===== src/rtl/apb_master_bridge.sv =====
// ============================================================================
// apb_master_bridge : host req/ack register bus to APB3 master, with timeout
// Revision: 1.0
// ============================================================================
`default_nettype none

module apb_master_bridge #(
  parameter int AW      = 5,
  parameter int TIMEOUT = 16
) (
  input  logic          clk,
  input  logic          rst,
  input  logic          req,
  input  logic          req_we,
  input  logic [AW-1:0] req_addr,
  input  logic [31:0]   req_wd,
  output logic          req_ack,
  output logic [31:0]   req_rd,
  output logic          req_err,
  output logic          busy,
  output logic [AW-1:0] paddr,
  output logic [31:0]   pwdata,
  output logic          pwrite,
  output logic          psel,
  output logic          penable,
  input  logic [31:0]   prdata,
  input  logic          pready,
  input  logic          pslverr
);

  localparam int CW = (TIMEOUT > 0) ? $clog2(TIMEOUT + 1) : 1;

  typedef enum logic [1:0] {
    IDLE   = 2'd0,
    SETUP  = 2'd1,
    ACCESS = 2'd2
  } state_t;

  state_t        state;
  logic [CW-1:0] wait_cnt;
  logic          timeout_hit;

  // Abort fires at the end of the TIMEOUT-th consecutive not-ready ACCESS cycle.
  generate
    if (TIMEOUT > 0) begin : g_timeout
      assign timeout_hit = (wait_cnt == CW'(TIMEOUT - 1));
    end else begin : g_no_timeout
      assign timeout_hit = 1'b0;
    end
  endgenerate

  // psel is registered and high exactly in SETUP and ACCESS.
  assign busy = psel;

  always_ff @(posedge clk or posedge rst) begin
    if (rst) begin
      state    <= IDLE;
      wait_cnt <= '0;
      paddr    <= '0;
      pwdata   <= '0;
      pwrite   <= 1'b0;
      psel     <= 1'b0;
      penable  <= 1'b0;
      req_ack  <= 1'b0;
      req_rd   <= '0;
      req_err  <= 1'b0;
    end else begin
      req_ack <= 1'b0;
      case (state)
        IDLE: begin
          if (req && !req_ack) begin
            state    <= SETUP;
            paddr    <= req_addr;
            pwrite   <= req_we;
            pwdata   <= req_wd;
            psel     <= 1'b1;
            penable  <= 1'b0;
            wait_cnt <= '0;
          end
        end
        SETUP: begin
          state   <= ACCESS;
          penable <= 1'b1;
        end
        ACCESS: begin
          if (pready) begin
            state   <= IDLE;
            psel    <= 1'b0;
            penable <= 1'b0;
            req_ack <= 1'b1;
            req_err <= pslverr;
            req_rd  <= pwrite ? 32'd0 : prdata;
          end else if (timeout_hit) begin
            state   <= IDLE;
            psel    <= 1'b0;
            penable <= 1'b0;
            req_ack <= 1'b1;
            req_err <= 1'b1;
            req_rd  <= 32'd0;
          end else if (TIMEOUT > 0) begin
            wait_cnt <= wait_cnt + CW'(1);
          end
        end
        default: begin
          state   <= IDLE;
          psel    <= 1'b0;
          penable <= 1'b0;
        end
      endcase
    end
  end

endmodule

`default_nettype wire

===== config.mk =====
export PLATFORM = ihp-sg13g2
export DESIGN_NAME = apb_master_bridge
export DESIGN_NICKNAME = d
export VERILOG_FILES = /design/src/rtl/apb_master_bridge.sv
export SDC_FILE = /design/constraint.sdc
export NUM_CORES = 1
export LEC_CHECK = 0
export BUFFER_PORTS_ARGS = -buffer_cell sg13g2_buf_2
export CAP_MARGIN = 20
export CORE_UTILIZATION = 40
export CTS_CLUSTER_DIAMETER = 150
export DETAILED_ROUTE_END_ITERATION = 6
export GPL_TIMING_DRIVEN = 0
export PLACE_DENSITY_LB_ADDON = 0.1
export SLEW_MARGIN = 0
export SYNTH_ARGS = -nofsm -noshare
export SYNTH_HDL_FRONTEND = slang
export SYNTH_SLANG_ARGS = --single-unit

===== constraint.sdc =====
create_clock -name clk -period 2.54 [get_ports clk]
set_input_delay 0.762 -clock clk [delete_from_list [all_inputs] [get_ports clk]]
set_output_delay 0.762 -clock clk [all_outputs]
set_load 0.01 [all_outputs]

==> impl_metrics.csv, run 1 <==
group,metric,value,unit
clock_network,clk_latency,0.33,ns
synthesis,muxShareOfSynthArea,12.3,%
grt,grt_pass1_vias,2740,
routing,drtPass1Iterations,4,
synthesis,syn_avg_cell_area,22.6,sq um
finish,syn2layout_area_growth,31.9,%
synthesis,synth_xor_area_share,0,%
sta,grt_setup_unrepaired,"no",
finish,fin_nets,535,
floorplan,pin_count,150,
synthesis,ys_types,24,
sta,finalHoldViolations,0,
routing,routed.top_layer,"Metal4",
synthesis,synth.top_cell.area_share,64.9,%
outcome,status,"finished, violations left",
routing,route.metal3.wl,5550,microns
clock_network,cts_buffers,17,
synthesis,synth.top_cells.by_count,"dfrbpq_1 (80), mux2_1 (41), inv_1 (36), o21ai_1 (36), nand2_1 (21)",
power_and_ir_drop,powerDensity,588,mW/mm^2
clock_network,cts_root_buffer,"buf_4",
grt,grt_pass1_wl,18700,microns
synthesis,synth-compound-area-share,6.46,%
floorplan,tap_cells,0,
hold_path,min_path_type,"flop to flop",
critical_path,r2r_setup_slack,1.06,ns
floorplan,initial_core_util,40.8,%
clock_network,cts_tree,"built",
grt,overflow,0,
synthesis,syn_area,0.00603,sq mm
clock_network,postCtsResizedCells,0,
synthesis,synth_comb_area_leader,"multiplexers",
synthesis,yosysTopAreaCell,"dfrbpq_1",
critical_path,path_class,"input pin to flop",
grt,antenna_found_initial,0,
floorplan,die_x,158,microns
clock_network,ctsHoldBuffers,0,
critical_path,crit_fanout,8,
grt,grt_max_degree,17,
outcome,violations,"max-fanout violations",
synthesis,seq_area_frac_synth,64.9,%
synthesis,netlist_instances,267,
routing,drt_iter0_drc,103,
critical_path,required,2.75,ns
synthesis,synth-main-ff-cell,"dfrbpq_1",
synthesis,netlist_top_cells_area,"dfrbpq_1 (65%), mux2_1 (12%), o21ai_1 (5.4%), buf_8 (3.9%), inv_1 (3.2%)",
sta,finalCritPeriodShare,68.8,%
routing,drc,0,
sta,finalSetupTns,0,ns
sta,maxSlewViolCount,0,
routing,via_per_inst,5.24,
finish,drive_gt1_share,43.2,%
routing,vias,2398,
routing,metal4_length,41,microns
floorplan,core_area,0.0148,sq mm
sta,layout_min_cycle_time,1.75,ns
sta,worstMarginPinSlew,0.308,ns
synthesis,ys_seq_elements,80,
critical_path,arrival,1.96,ns
grt,grt_usage,6.81,%
sta,drv_fanout,1,
critical_path,start_kind,"input pin",
placed_design,io_buffers,149,
routing,wirelength,12500,microns
synthesis,synth.most_common_cell,"dfrbpq_1",
clock_network,post-cts-setup-buffer-count,0,
power_and_ir_drop,p_leak,477,nW
synthesis,synth_nets,342,
critical_path,critPathCaptureType,"flop",
floorplan,dieArea,0.0249,sq mm
finish,antenna_cells,0,
sta,hold_ws,0.293,ns
routing,postRouteAntennaNets,0,
finish,nFillCells,851,
floorplan,die_h,158,microns
clock_network,clockBufferDepth,2,
sta,fmax,572,MHz
sta,clock_skew,0.00204,ns
synthesis,ys_warn_count,1,
sta,slew_headroom,87.7,%
synthesis,synthSimpleGateAreaFrac,8.57,%
clock_network,clock-sinks,80,
clock_network,cts.htree.levels,4,
placed_design,hpwl,9990,microns
floorplan,rows,32,
sta,setup-violations-final,0,
routing,routedWlPerCell,27.3,microns
job,cap_violations,0,
routing,wl_metal2,6920,microns
clock_network,clkTransAtPathRegs,0.03,ns
placed_design,globalplace.congestion,0.535,
power_and_ir_drop,peakVddDrop,9.43,mV
==> cell type report <==
class                           count  area, sq um  share of cell area [%]
Timing Repair Buffer              174         1530                    19.3
Multi-Input combinational cell    138         1650                    20.7
Sequential cell                    80         3920                    49.2
Buffer                             12          258                    3.24
Clock buffer                       17          392                    4.92
Inverter                           37          207                    2.60
==> critical path: stages <==
cell,delay (ns)
buf_2,0.05
inv_1,0.03
nor4_1,0.14
buf_4,0.14
buf_1,0.25
buf_8,0.15
buf_1,0.21
mux2_1,0.22
==> cell usage in the layout (no fill, tap or decap) <==
master,n
a21o_1,1
o21ai_1,36
a21o_2,1
inv_4,1
buf_8,26
nand2_1,21
nor3_2,1
buf_2,149
buf_4,2
nand2b_1,3
nor2b_2,2
a21oi_1,4
buf_1,26
nor2_1,3
mux2_1,41
nand2_2,14
inv_1,36
nor4_1,1
nand2b_2,1
nor2b_1,2
and4_1,2
and2_1,2
nor3_1,2
dfrbpq_1,80
and3_2,1
==> report_power, final <==
part	total [mW]	switching [mW]	internal, mW
Clock	0.785	0.311	0.474
Combinational	1.24	0.542	0.703
Sequential	2.65	0.176	2.47
Total	4.68	1.03	3.65
==> state kept, by name, summed over array words and instances (netlist names) <==
signal / cells
busy: 1
req_err: 1
pwdata: 32
penable: 1
req_ack: 1
req_rd: 32
pwrite: 1
paddr: 5
state: 1
wait_cnt: 5
==> path summary, 6_finish.rpt <==
kind	from	to	cells after the start
worst max-delay path	req	pwdata[18]	8
worst min-delay path	req_err	req_err	2
worst max register to register	penable	pwdata[18]	6
worst min register to register	req_err	req_err	2
max in group asynchronous	rst	pwdata[0]	5
min in group asynchronous	rst	pwdata[9]	3
==> routing by layer <==
layer,track usage (%),vias up
Metal4,0,0
Metal1,-,1320
Metal5,0,-
Metal2,17.0,1066
Metal3,10.9,12
==> metrics by stage <==
step | util [%] | area (sq um) | instances | power [mW] | worst slack, ns
global route | 53.8 | 7960 | 458 | 4.92 | 0.728
detailed placement | 51.1 | 7570 | 441 | 3.94 | 0.437
finish | 53.8 | 7960 | 458 | 4.68 | 0.792
floorplan | - | 6030 | 267 | 3.33 | 0.182
global placement | 49.9 | 7390 | 416 | 3.91 | -0.461
CTS | 53.8 | 7960 | 458 | 4.74 | 0.785
==> kinds of logic (layout without fill, tap and decap cells) <==
kind of cell / count (synthesis) / after routing
flip-flops: 80 / 80
AO/OA/AOI/OAI: 42 / 42
buffers and inverters: 49 / 240
multiplexers: 41 / 41
AND/OR/NAND/NOR: 55 / 55
No activity file was read; power rests on OpenSTA's default activity.
==> run 2: changes to the inputs <==
--- a/config.mk
+++ b/config.mk
@@ -5,6 +5,7 @@
 export SDC_FILE = /design/constraint.sdc
 export NUM_CORES = 1
 export LEC_CHECK = 0
+export ABC_AREA = 1
 export BUFFER_PORTS_ARGS = -buffer_cell sg13g2_buf_2
 export CAP_MARGIN = 20
 export CORE_UTILIZATION = 40
==> constraint.sdc (replaced) <==
create_clock -name clk -period 1.45 [get_ports clk]
set_input_delay 0.435 -clock clk [delete_from_list [all_inputs] [get_ports clk]]
set_output_delay 0.435 -clock clk [all_outputs]
set_load 0.01 [all_outputs]
==> impl_metrics.csv, run 2 <==
group,metric,value,unit
outcome,status,"finished, violations left",
outcome,violations,"max-fanout violations",
sta,maxSlewViolCount,0,
synthesis,netlist_instances,290,
finish,reg.largest.list,"pwdata x32, req_rd x32",
floorplan,die_x,161,microns
critical_path,path_buf_inv,6,
floorplan,tap_cells,0,
sta,slew_headroom,90.0,%
clock_network,cts.htree.levels,4,
sta,hold_ws,0.281,ns
critical_path,crit_fanout,8,
synthesis,synth_nets,365,
grt,grt_pass1_vias,2958,
sta,setup_ws,0.138,ns
routing,drt_iter0_drc,92,
power_and_ir_drop,p_leak,515,nW
synthesis,ys_types,21,
critical_path,critical-path-top-delay-family,"buffers and inverters",
placed_design,io_buffers,148,
power_and_ir_drop,power.total,8.64,mW
synthesis,seq_area_frac_synth,61.4,%
finish,drive_gt1_share,49.3,%
clock_network,postCtsResizedCells,0,
routing,routedWlPerCell,27.3,microns
synthesis,synth.most_common_cell,"dfrbpq_1",
clock_network,clockBufferDepth,2,
floorplan,rows,33,
floorplan,dieArea,0.0260,sq mm
synthesis,synth.top_cell.area_share,61.4,%
clock_network,cts_tree,"built",
critical_path,cp_slowest_stage_delay,0.22,ns
synthesis,ys_warn_count,1,
routing,drtPass1Iterations,4,
synthesis,synth-main-ff-cell,"dfrbpq_1",
clock_network,post-cts-setup-buffer-count,0,
sta,drv_fanout,1,
sta,finalHoldViolations,0,
routing,drc,0,
finish,antenna_cells,0,
sta,setup-violations-final,0,
sta,worstMarginPinSlew,0.252,ns
grt,grt_max_degree,17,
placed_design,globalplace.congestion,0.542,
critical_path,required,1.66,ns
routing,wirelength,13300,microns
synthesis,syn_avg_cell_area,22.0,sq um
critical_path,arrival,1.52,ns
sta,clock_skew,0.00330,ns
clock_network,clock-sinks,80,
critical_path,critPathCaptureType,"flop",
finish,syn2layout_area_growth,30.9,%
placed_design,place_worst_setup_slack,-0.276,ns
grt,overflow,0,
finish,fin_nets,564,
grt,grt_pass1_wl,20000,microns
clock_network,cts_root_buffer,"buf_4",
floorplan,initial_core_util,40.7,%
floorplan,pin_count,150,
routing,via_per_inst,5.43,
routing,postRouteAntennaNets,0,
routing,vias,2643,
finish,mostFrequentLayoutCell,"buf_2",
clock_network,cts_buffers,17,
sta,finalCritPeriodShare,90.5,%
placed_design,hpwl,10700,microns
critical_path,path_class,"flop to flop",
sta,layout_min_cycle_time,1.31,ns
finish,nFillCells,893,
synthesis,synth.top_cells.by_count,"dfrbpq_1 (80), nand2_2 (59), mux2_1 (37), nand4_1 (32), nand2_1 (20)",
grt,grt_usage,6.97,%
clock_network,clkTransAtPathRegs,0.03,ns
synthesis,netlist_top_cells_area,"dfrbpq_1 (61%), mux2_1 (11%), nand2_2 (10%), nand4_1 (5.5%), nand2_1 (2.3%)",
critical_path,start_kind,"flop",
floorplan,die_h,161,microns
sta,grt_setup_unrepaired,"no",
synthesis,syn_area,0.00638,sq mm
power_and_ir_drop,peakVddDrop,17.0,mV
hold_path,min_path_type,"input pin to flop",
floorplan,core_area,0.0157,sq mm
clock_network,clk_latency,0.33,ns
finish,layout_common_cells,"buf_2 (152), dfrbpq_1 (80), nand2_2 (59), buf_1 (42), mux2_1 (37)",
clock_network,ctsHoldBuffers,0,
finish,fin_util,53.2,%
sta,fmax,762,MHz
grt,antenna_found_initial,0,
job,cap_violations,0,
critical_path,cp_cell_sequence,"inv_1 -> nor2_1 -> buf_2 -> buf_1 -> o21ai_1 -> buf_4 -> buf_16 -> buf_1 -> nand2_2 -> nand2_2",
power_and_ir_drop,powerDensity,1030,mW/mm^2
synthesis,yosysTopAreaCell,"dfrbpq_1",
critical_path,worst_path_max_delay_cell,"buf_1",
synthesis,ys_seq_elements,80,
==> run 2: changes by cell type after synthesis, sizes merged, moves of 4 or more <==
cell,before,now
mux2,41,37
nand3,0,8
buf,12,22
nand2,35,79
inv,37,12
nand4,0,32
nor2,3,7
nand2b,4,0
o21ai,36,3
==> run 2: where the power goes <==
part / switching (mW) / internal (mW) / total, mW
registers: 0.357 / 4.40 / 4.76
logic: 1.18 / 1.33 / 2.51
clock network: 0.550 / 0.831 / 1.38
total: 2.08 / 6.56 / 8.64
==> run 2: stage by stage <==
step                setup TNS [ns]  instances  instance area [sq um]
finish                           0        487                   8350
global route                     0        487                   8350
CTS                              0        487                   8350
detailed placement           -5.21        470                   7960
global placement            -21.23        438                   7730
floorplan                        0        290                   6380
==> run 2: worst min-delay path: stages <==
cell	delay (ns)
buf_2	0.06
nand4_1	0.04
nand2_1	0.05
==> run 2: path summary, 6_finish.rpt <==
kind,from,endpoint,slack (ns),cells past startpoint
max in group asynchronous,rst,pwdata[22],0.45,5
min in group asynchronous,rst,pwdata[9],0.45,3
worst max register to register,penable,req_rd[5],0.14,10
worst min register to register,req_rd[3],req_rd[3],0.29,2
worst max-delay path,penable,req_rd[5],0.14,10
worst min-delay path,prdata[14],req_rd[14],0.28,3
==> run 2: metal layers <==
metal	track usage (%)	wire [microns]
Metal4	0	59
Metal5	0	0
Metal2	16.9	7180
Metal3	11.6	6080
==> run 2: cell families (layout without fill, tap and decap cells) <==
logic type	Yosys count	in the layout	share of synthesized area, %
DFF	80	80	61.4
and+or+nand+nor	132	132	20.7
buffers and inverters	34	231	6.26
AOI/OAI and AO/OA	7	7	1.11
muxes	37	37	10.5
==> run 2: layout make-up <==
class,instances,area [sq um],area share [%]
buffer,22,334,4.00
clock buffer,17,392,4.69
inverter,12,67.1,0.804
multi-input combinational,176,2060,24.7
sequential,80,3920,46.9
timing repair buffer,180,1580,18.9
